`src/rtl/memshare_sched_pkg.sv`:
```
// Shared types and defaults for the SCU memShare scheduler.
package memshare_sched_pkg;

  localparam int unsigned DEF_COL_NUM    = 4;
  localparam int unsigned DEF_COL_ADDR_W = 4;
  localparam int unsigned DEF_SHIFT_W    = 3;

  localparam logic NOSKID = 1'b0;
  localparam logic SKID   = 1'b1;

  typedef enum logic [2:0] {
    IDLE          = 3'd0,
    READ_COL_ADDR = 3'd1,
    SHIFT_GEN     = 3'd2,
    MEM_SHARE     = 3'd3,
    DONE          = 3'd4
  } state_e;

endpackage

```
`src/rtl/memshare_col_cnt.sv`:
```
// Column index counter for one memShare operation, with terminal-count flag.
module memshare_col_cnt
  import memshare_sched_pkg::*;
#(
  parameter int unsigned COL_NUM = DEF_COL_NUM
) (
  input  logic                       clk_i,
  input  logic                       rst_ni,
  input  logic                       clr_i,
  input  logic                       inc_i,
  output logic [$clog2(COL_NUM)-1:0] idx_o,
  output logic                       last_o
);

  localparam int unsigned IDX_W = $clog2(COL_NUM);

  logic [IDX_W-1:0] idx_q, idx_d;

  always_comb begin
    idx_d = idx_q;
    if (clr_i) begin
      idx_d = '0;
    end else if (inc_i) begin
      idx_d = idx_q + 1'b1;
    end
  end

  always_ff @(posedge clk_i or negedge rst_ni) begin
    if (!rst_ni) begin
      idx_q <= '0;
    end else begin
      idx_q <= idx_d;
    end
  end

  assign idx_o  = idx_q;
  assign last_o = (idx_q == IDX_W'(COL_NUM - 1));

endmodule

```
`src/rtl/memshare_sched_ctrl.sv`:
```
// SCU memShare scheduler: per column reads the address ROM, samples the RFMU
// shift/compare, then requests shared memory. MEMSHARE_SCHED_ABORT_EN adds abort_i.
module memshare_sched_ctrl
  import memshare_sched_pkg::*;
#(
  parameter int unsigned COL_NUM    = DEF_COL_NUM,
  parameter int unsigned COL_ADDR_W = DEF_COL_ADDR_W,
  parameter int unsigned SHIFT_W    = DEF_SHIFT_W
) (
  input  logic                       sys_clk,
  input  logic                       rstn,
  input  logic                       start_i,
`ifdef MEMSHARE_SCHED_ABORT_EN
  input  logic                       abort_i,
`endif
  output logic                       col_addr_rd_o,
  output logic [$clog2(COL_NUM)-1:0] col_idx_o,
  input  logic                       col_addr_vld_i,
  input  logic [COL_ADDR_W-1:0]      col_addr_i,
  input  logic                       isGtr_i,
  input  logic [SHIFT_W-1:0]         shift_i,
  output logic                       mem_req_o,
  input  logic                       mem_gnt_i,
  output logic [COL_ADDR_W-1:0]      mem_addr_o,
  output logic [SHIFT_W-1:0]         mem_shift_o,
  output logic                       delta_o,
  output logic                       busy_o,
  output logic                       done_o
);

  state_e                  state_q, state_d;
  logic                    rd_q, rd_d;
  logic                    delta_q, delta_d;
  logic [COL_ADDR_W-1:0]   addr_q, addr_d;
  logic [SHIFT_W-1:0]      shift_q, shift_d;
  logic                    cnt_clr, cnt_inc, col_last;
  logic                    abort;

`ifdef MEMSHARE_SCHED_ABORT_EN
  assign abort = abort_i;
`else
  assign abort = 1'b0;
`endif

  memshare_col_cnt #(
    .COL_NUM (COL_NUM)
  ) u_col_cnt (
    .clk_i  (sys_clk),
    .rst_ni (rstn),
    .clr_i  (cnt_clr),
    .inc_i  (cnt_inc),
    .idx_o  (col_idx_o),
    .last_o (col_last)
  );

  always_comb begin
    state_d = state_q;
    rd_d    = 1'b0;
    delta_d = delta_q;
    addr_d  = addr_q;
    shift_d = shift_q;
    cnt_clr = 1'b0;
    cnt_inc = 1'b0;
    case (state_q)
      IDLE: begin
        delta_d = NOSKID;
        if (start_i) begin
          state_d = READ_COL_ADDR;
          rd_d    = 1'b1;
          cnt_clr = 1'b1;
        end
      end
      READ_COL_ADDR: begin
        if (col_addr_vld_i) begin
          addr_d  = col_addr_i;
          state_d = SHIFT_GEN;
        end
      end
      SHIFT_GEN: begin
        shift_d = shift_i;
        delta_d = delta_q ^ isGtr_i;
        state_d = MEM_SHARE;
      end
      MEM_SHARE: begin
        if (mem_gnt_i) begin
          if (col_last) begin
            state_d = DONE;
          end else begin
            cnt_inc = 1'b1;
            rd_d    = 1'b1;
            state_d = READ_COL_ADDR;
          end
        end
      end
      DONE: begin
        delta_d = NOSKID;
        state_d = IDLE;
      end
      default: state_d = IDLE;
    endcase
    // Abort overrides whatever the state decided, including a pending grant.
    if (abort && (state_q != IDLE)) begin
      state_d = IDLE;
      rd_d    = 1'b0;
      delta_d = NOSKID;
      cnt_inc = 1'b0;
    end
  end

  always_ff @(posedge sys_clk or negedge rstn) begin
    if (!rstn) begin
      state_q <= IDLE;
      rd_q    <= 1'b0;
      delta_q <= NOSKID;
      addr_q  <= '0;
      shift_q <= '0;
    end else begin
      state_q <= state_d;
      rd_q    <= rd_d;
      delta_q <= delta_d;
      addr_q  <= addr_d;
      shift_q <= shift_d;
    end
  end

  assign busy_o        = (state_q != IDLE);
  assign done_o        = (state_q == DONE);
  assign mem_req_o     = (state_q == MEM_SHARE);
  assign col_addr_rd_o = rd_q;
  assign delta_o       = delta_q & busy_o;
  assign mem_addr_o    = addr_q;
  assign mem_shift_o   = shift_q;

endmodule

```
`config.mk`:
```
export PLATFORM = asap7
export DESIGN_NAME = memshare_sched_ctrl
export DESIGN_NICKNAME = d
export VERILOG_FILES = /design/src/rtl/memshare_sched_pkg.sv /design/src/rtl/memshare_col_cnt.sv /design/src/rtl/memshare_sched_ctrl.sv
export SDC_FILE = /design/constraint.sdc
export NUM_CORES = 1
export LEC_CHECK = 0
export BUFFER_PORTS_ARGS = -buffer_cell BUFx2_ASAP7_75t_R
export CORE_UTILIZATION = 50
export CORNER = BC
export CTS_CLUSTER_SIZE = 8
export DETAILED_ROUTE_END_ITERATION = 8
export PLACE_DENSITY = 0.89
export SLEW_MARGIN = 10
export SYNTH_ARGS = -nofsm -noshare
export SYNTH_HDL_FRONTEND = slang
export SYNTH_HIERARCHICAL = 1
export SYNTH_MINIMUM_KEEP_SIZE = 0
export SYNTH_SLANG_ARGS = --single-unit
```
`constraint.sdc`:
```
# times in ps, capacitances in fF
create_clock -name sys_clk -period 196 [get_ports sys_clk]
set_input_delay 49 -clock sys_clk [delete_from_list [all_inputs] [get_ports sys_clk]]
set_output_delay 49 -clock sys_clk [all_outputs]
set_load 3 [all_outputs]
```
==> impl_metrics.json, run 1 <==
{
  "status": "finished, final reports clean",
  "maxSlewViolCount": 0,
  "firstDrtPassIters": 2,
  "die_area_sq_um": 45.0,
  "yosysSeqAreaShare": 0.479,
  "min_period_over_period": 0.991,
  "grt_overflow": 0,
  "worstPathCellList": "BUFx6f > INVx3 > AND3x1 > BUFx3",
  "synth.area.top_cells": "DFFASRHQNx1 48%, INVx1 5.9%, OA21x2 4.6%",
  "cts-root-buf": "BUFx2",
  "synth_top_cell_area_share": 0.479,
  "crit_path_max_fanout": 5,
  "period_needed_ps": 194,
  "initial_utilization": 0.520,
  "ir_drop_v": 0.0119,
  "tightest_slew_ps": 43.7,
  "grt_pass1_wl_microns": 353,
  "placed_area_sq_um": 14.3,
  "syn_area_sq_um": 11.1,
  "fin_total_pwr_mw": 0.599,
  "coreArea_sq_um": 21.3,
  "grtUsageTotal": 0.0645,
  "cts_buffers": 3,
  "p_per_area_nw_per_um2": 39800,
  "finalSetupViolations": 0,
  "synth_cell_types": 22,
  "cts_buffer_depth": 2,
  "clkTransAtPathRegs_ps": 18,
  "crit_required_ps": 147,
  "rows": 17,
  "criticalPathCategory": "reg -> out",
  "hold-worst-slack_ps": 20.5,
  "postLayoutCellArea_sq_um": 15.0,
  "clock-sinks": 14,
  "design.portCount": 27,
  "die_x_microns": 6.71,
  "synth_seq_cells": 14,
  "cts_tree": "done",
  "r2r_cells": 6,
  "diodes": 0,
  "drtAntennaViolNets": 0,
  "die_h_microns": 6.71,
  "critPathCaptureType": "primary output",
  "vias": 867,
  "power.leakage_nw": 7.47,
  "fill_cells": 123,
  "totalWireLength_microns": 220,
  "grt_max_degree": 15,
  "critPathArrivalTime_ps": 145,
  "routedWlPerCell_microns": 1.38,
  "yosysWarningCount": 33,
  "via_per_inst": 5.42,
  "drt_iter0_drc": 21,
  "timing.fmax_mhz": 5150,
  "critPathLaunchType": "register",
  "final_layout_size_suffix_gt1_frac": 0.444,
  "rsz0062_at_grt": "true",
  "io_buffers": 26,
  "skew_ps": 2.00,
  "synth_top_area_cell": "DFFASRHQNx1",
  "synth_cells": 80,
  "area_delta_synth_final_pct": 35.8,
  "clock_latency_ps": 31,
  "slowest_stage": "DFFASRHQNx1",
  "slew_headroom": 0.863,
  "hold_viol_final": 0,
  "drcViolationCount": 0,
  "dp.final_hpwl_microns": 171,
  "place_congestion": 0.498,
  "cpPeakStageDelay_ps": 55,
  "avgSynthCellArea_sq_um": 0.139,
  "nets": 141,
  "htreeDepth": 1,
  "grt_pass1_vias": 877,
  "maxCapViolations": 0,
  "hp-class": "in -> async"
}
==> sequential cells by signal, indices dropped and copies added, names as in the netlist <==
register and flops:
col_addr_rd_o 1, u_col_cnt/idx_o 2, state_q 3, mem_addr_o 4
mem_shift_o 3, delta_q 1
==> worst paths after layout <==
kind / end / slack (ps) / start
worst max-delay path: done_o / 2 / state_q[2]$_DFFE_PN0P_
worst min register to register: mem_addr_o[2]$_DFFE_PN0P_ / 40 / mem_addr_o[2]$_DFFE_PN0P_
worst max register to register: u_col_cnt/idx_o[1]$_DFFE_PN0P_ / 29 / u_col_cnt/idx_o[0]$_DFFE_PN0P_
max in group asynchronous: state_q[0]$_DFFE_PN0P_ / 166 / rstn
min in group sys_clk: state_q[2]$_DFFE_PN0P_ / 32 / mem_gnt_i
worst min-delay path: col_addr_rd_o$_DFF_PN0_ / 21 / rstn
==> cells by family (layout without fill, tap and decap cells) <==
kind of cell / after synthesis / count (layout) / synth area share
other cells: 2 / 14 / 0.00789
simple gates: 25 / 25 / 0.214
compound gates: 16 / 16 / 0.162
xor+xnor: 1 / 1 / 0.0145
buf+inv: 22 / 56 / 0.122
flops: 14 / 14 / 0.479
==> placed cells by master (no fill, tap or decap), drive strengths merged <==
cell,n
AND2,2
AND3,5
AND4,2
AND5,4
AO21,5
AO32,1
AOI21,4
BUF,37
DFFASRHQN,14
INV,19
NAND2,1
NOR2,5
OA21,5
OA31,1
OR2,1
OR3,4
OR4,1
TIEHI,14
XOR2,1
==> what timing repair did <==
item | in CTS | in global routing
endpoints found under the hold margin | 0 | 0
gates resized for setup | 1 | 0
hold buffers | 0 | 0
setup buffers | 5 | 1
setup endpoints to repair | 4 | 3
==> cells in the mapped netlist, drive strengths merged <==
cell type / count
AO21: 5
INV: 19
XOR2: 1
OR2: 1
OR4: 1
TIEHI: 2
AOI21: 4
OA31: 1
AND5: 4
AND4: 2
NAND2: 1
AO32: 1
OR3: 4
AND2: 2
NOR2: 5
AND3: 5
OA21: 5
BUF: 3
DFFASRHQN: 14
==> worst max-delay path: cells and delay by family (launching register included) <==
family	cells	cell delay [ps]
flip-flops	1	55
AND/OR/NAND/NOR	1	18
buffers and inverters	3	41
==> power by group <==
group          leakage (nW)  internal (mW)  total, mW  switching [mW]
registers              1.61          0.171      0.207          0.0357
clock network         0.130         0.0208     0.0533          0.0325
logic                  5.73          0.163      0.339           0.176
==> per-layer routing <==
layer	wire length, microns	share of wire	vias up	GRT usage
M6	0	0	0	0
M3	110	0.50	54	0.134
M1	-	-	340	-
M5	18	0.082	0	0.0368
M2	69	0.31	453	0.120
M7	0	0	-	0
M4	21	0.095	20	0.0272
==> per-stage QoR <==
step	setup TNS, ps	utilization	setup WS (ps)	cells
2_1_floorplan	0	-	44.0	92
3_3_place_gp	0	0.670	29.1	151
3_5_place_dp	0	0.670	27.8	151
4_1_cts	-0.00858	0.702	-0.00858	159
5_1_grt	-3.49	0.706	-3.49	160
6_report	0	0.706	1.85	160
==> layout make-up <==
cell class                 count  area, sq um  share of cell area
sequential                    14         5.31               0.353
tie                           14        0.612              0.0407
multi-input combinational     42         4.33               0.288
timing repair buffer          34         2.67               0.177
inverter                      19        0.919              0.0610
tap                           34        0.991              0.0659
clock buffer                   3        0.219              0.0145
No activity file was read; power rests on OpenSTA's default activity.
==> run 2: changes to the inputs <==
--- a/config.mk
+++ b/config.mk
@@ -6,14 +6,12 @@
 export NUM_CORES = 1
 export LEC_CHECK = 0
 export BUFFER_PORTS_ARGS = -buffer_cell BUFx2_ASAP7_75t_R
-export CORE_UTILIZATION = 50
+export CORE_UTILIZATION = 51
 export CORNER = BC
 export CTS_CLUSTER_SIZE = 8
 export DETAILED_ROUTE_END_ITERATION = 8
-export PLACE_DENSITY = 0.89
+export PLACE_DENSITY = 0.9
 export SLEW_MARGIN = 10
 export SYNTH_ARGS = -nofsm -noshare
 export SYNTH_HDL_FRONTEND = slang
-export SYNTH_HIERARCHICAL = 1
-export SYNTH_MINIMUM_KEEP_SIZE = 0
 export SYNTH_SLANG_ARGS = --single-unit
==> run 2 against run 1 <==
  * The flow now finishes with violations (setup timing)
  * Clock skew increased by 0.18 ps
  * Synthesized cell count is 2.5% lower
  * Via count down 0.12%
  * Power grew 15%
  * Worst hold slack worse by 1.4 ps
  * Sequential share of layout area decreased by 1.8 points
  * Routed wire length fell by 0.91%
  * Critical path depth fell by 1
  * Largest power group unchanged
==> impl_metrics.json, run 2 <==
{
  "status": "finished with violations",
  "failed_checks": "setup timing",
  "synth_top_cells_by_count": "14 x DFFASRHQNx1, 14 x INVx1, 9 x OA21x2",
  "finalWorstSetupSlack_ps": -0.526,
  "rows": 17,
  "firstDrtPassIters": 2,
  "min_period_over_period": 1.00,
  "finalSetupViolations": 1,
  "ir_drop_v": 0.0132,
  "design.portCount": 27,
  "slew_headroom": 0.860,
  "synth_ff_type": "DFFASRHQNx1",
  "fin_total_pwr_mw": 0.690,
  "final_common_cell": "BUFx2",
  "placed_area_sq_um": 14.8,
  "htreeDepth": 1,
  "syn_area_sq_um": 11.4,
  "hp-class": "in -> async",
  "via_per_inst": 5.35,
  "area_delta_synth_final_pct": 38.6,
  "synth_top_cell_area_share": 0.464,
  "drt_iter0_drc": 6,
  "grt_max_degree": 15,
  "hold_buffers": 0,
  "grt_pass1_wl_microns": 349,
  "place_congestion": 0.482,
  "initial_utilization": 0.530,
  "hold_viol_final": 0,
  "grt_overflow": 0,
  "rsz0062_at_grt": "true",
  "crit_required_ps": 147,
  "synth_cell_types": 25,
  "clkTransAtPathRegs_ps": 19,
  "worstSetupStartpoint": "state_q[0]$_DFFE_PN0P_",
  "reg2reg_from": "state_q[1]$_DFFE_PN0P_",
  "die_area_sq_um": 45.3,
  "maxCapViolations": 0,
  "timing.fmax_mhz": 5090,
  "io_buffers": 26,
  "skew_ps": 2.18,
  "vias": 866,
  "fill_cells": 113,
  "synth_seq_cells": 14,
  "drcViolationCount": 0,
  "grtUsageTotal": 0.0641,
  "final_layout_size_suffix_gt1_frac": 0.484,
  "tightest_slew_ps": 44.8,
  "die_h_microns": 6.73,
  "period_needed_ps": 197,
  "layout_common_cells": "26 x BUFx2, 14 x INVx1, 14 x DFFASRHQNx1, 14 x TIEHIx1, 12 x BUFx3",
  "cts_tree": "done",
  "maxSlewViolCount": 0,
  "critPathLaunchType": "register",
  "cts_buffers": 3,
  "dp.final_hpwl_microns": 174,
  "coreArea_sq_um": 21.6,
  "power.leakage_nw": 7.74,
  "critPathCaptureType": "primary output",
  "yosysWarningCount": 1,
  "stdcell_count": 162,
  "dpl.cell_count": 152,
  "yosysSeqAreaShare": 0.464,
  "crit_path_max_fanout": 6,
  "async_reset_ff_frac": 1.00,
  "rrSetupSlack_ps": 40,
  "post-place-ws_ps": 27.5,
  "grt_pass1_vias": 865,
  "diodes": 0,
  "largest_reg_flops": 4,
  "cts_buffer_depth": 2,
  "cts-root-buf": "BUFx2",
  "die_x_microns": 6.73,
  "hold-worst-slack_ps": 19.1,
  "critPathArrivalTime_ps": 148,
  "drtAntennaViolNets": 0,
  "postLayoutCellArea_sq_um": 15.8,
  "clock-sinks": 14,
  "synth_top_area_cell": "DFFASRHQNx1",
  "routedWlPerCell_microns": 1.35,
  "avgSynthCellArea_sq_um": 0.147,
  "clock_latency_ps": 32,
  "nets": 142,
  "synth_cells": 78,
  "synth.area.top_cells": "DFFASRHQNx1 46%, OA21x2 8.0%, INVx1 5.4%",
  "criticalPathCategory": "reg -> out",
  "p_per_area_nw_per_um2": 43600,
  "totalWireLength_microns": 218
}
-- run 2: cell count changes in the layout (fill, tap and decap cells not counted), sizes merged, moves of 2 or more --
cell	previous run	this run
NAND2	1	5
AOI21	4	2
OA21	5	9
BUF	37	40
AND3	5	2
INV	19	16
-- run 2: logic make-up after synthesis --
kind of cell           after synthesis  share of synthesized area
AOI/OAI and AO/OA                   19                      0.180
buffers and inverters               19                      0.102
DFF                                 14                      0.464
other                                1                    0.00383
and+or+nand+nor                     25                      0.250
-- run 2: critical path, cell delays in order, from the launching register on --
cell and delay, ps:
DFFASRHQNx1 59, AND3x4 32, NOR2x1 7, BUFx3 15
-- run 2: repair_timing --
item                       CTS  global route
pin swaps                    0             2
setup buffers                4             2
gates resized for setup      1             4
setup endpoints to repair    4             4
-- run 2: routing by layer --
metal | up-vias | wire length, microns | global-route usage
M7 | - | 0 | 0
M2 | 450 | 75 | 0.119
M5 | 0 | 11 | 0.0348
M1 | 347 | - | -
M3 | 53 | 104 | 0.125
M6 | 0 | 0 | 0
M4 | 16 | 27 | 0.0379
-- run 2: final timing paths --
kind	end	cells after the start
setup / recovery	delta_o	3
hold / removal	mem_shift_o[0]$_DFFE_PN0P_	1
setup reg to reg	mem_addr_o[2]$_DFFE_PN0P_	5
hold reg to reg	mem_addr_o[0]$_DFFE_PN0P_	1
max in group asynchronous	state_q[1]$_DFFE_PN0P_	1
min in group sys_clk	state_q[2]$_DFFE_PN0P_	2
-- run 2: report_power, final --
part           leakage [nW]  switching (mW)  internal, mW
clock                 0.283          0.0361        0.0435
sequential             1.63          0.0358         0.176
combinational          5.83           0.197         0.202
-- run 2: final cells by class --
type                            instances  area, sq um  area share
Inverter                               16        0.758      0.0478
Timing Repair Buffer                   36         2.87       0.181
Clock buffer                            4        0.394      0.0248
Tie cell                               14        0.612      0.0386
Sequential cell                        14         5.31       0.335
Tap cell                               34        0.991      0.0626
Multi-Input combinational cell         44         4.91       0.310
-- run 2: per-stage QoR --
stage,utilization,TNS [ps]
after floorplan,-,0
after global placement,0.688,0
after detailed placement,0.688,0
after CTS,0.723,0
after global routing,0.735,-4.39
final,0.735,-0.526
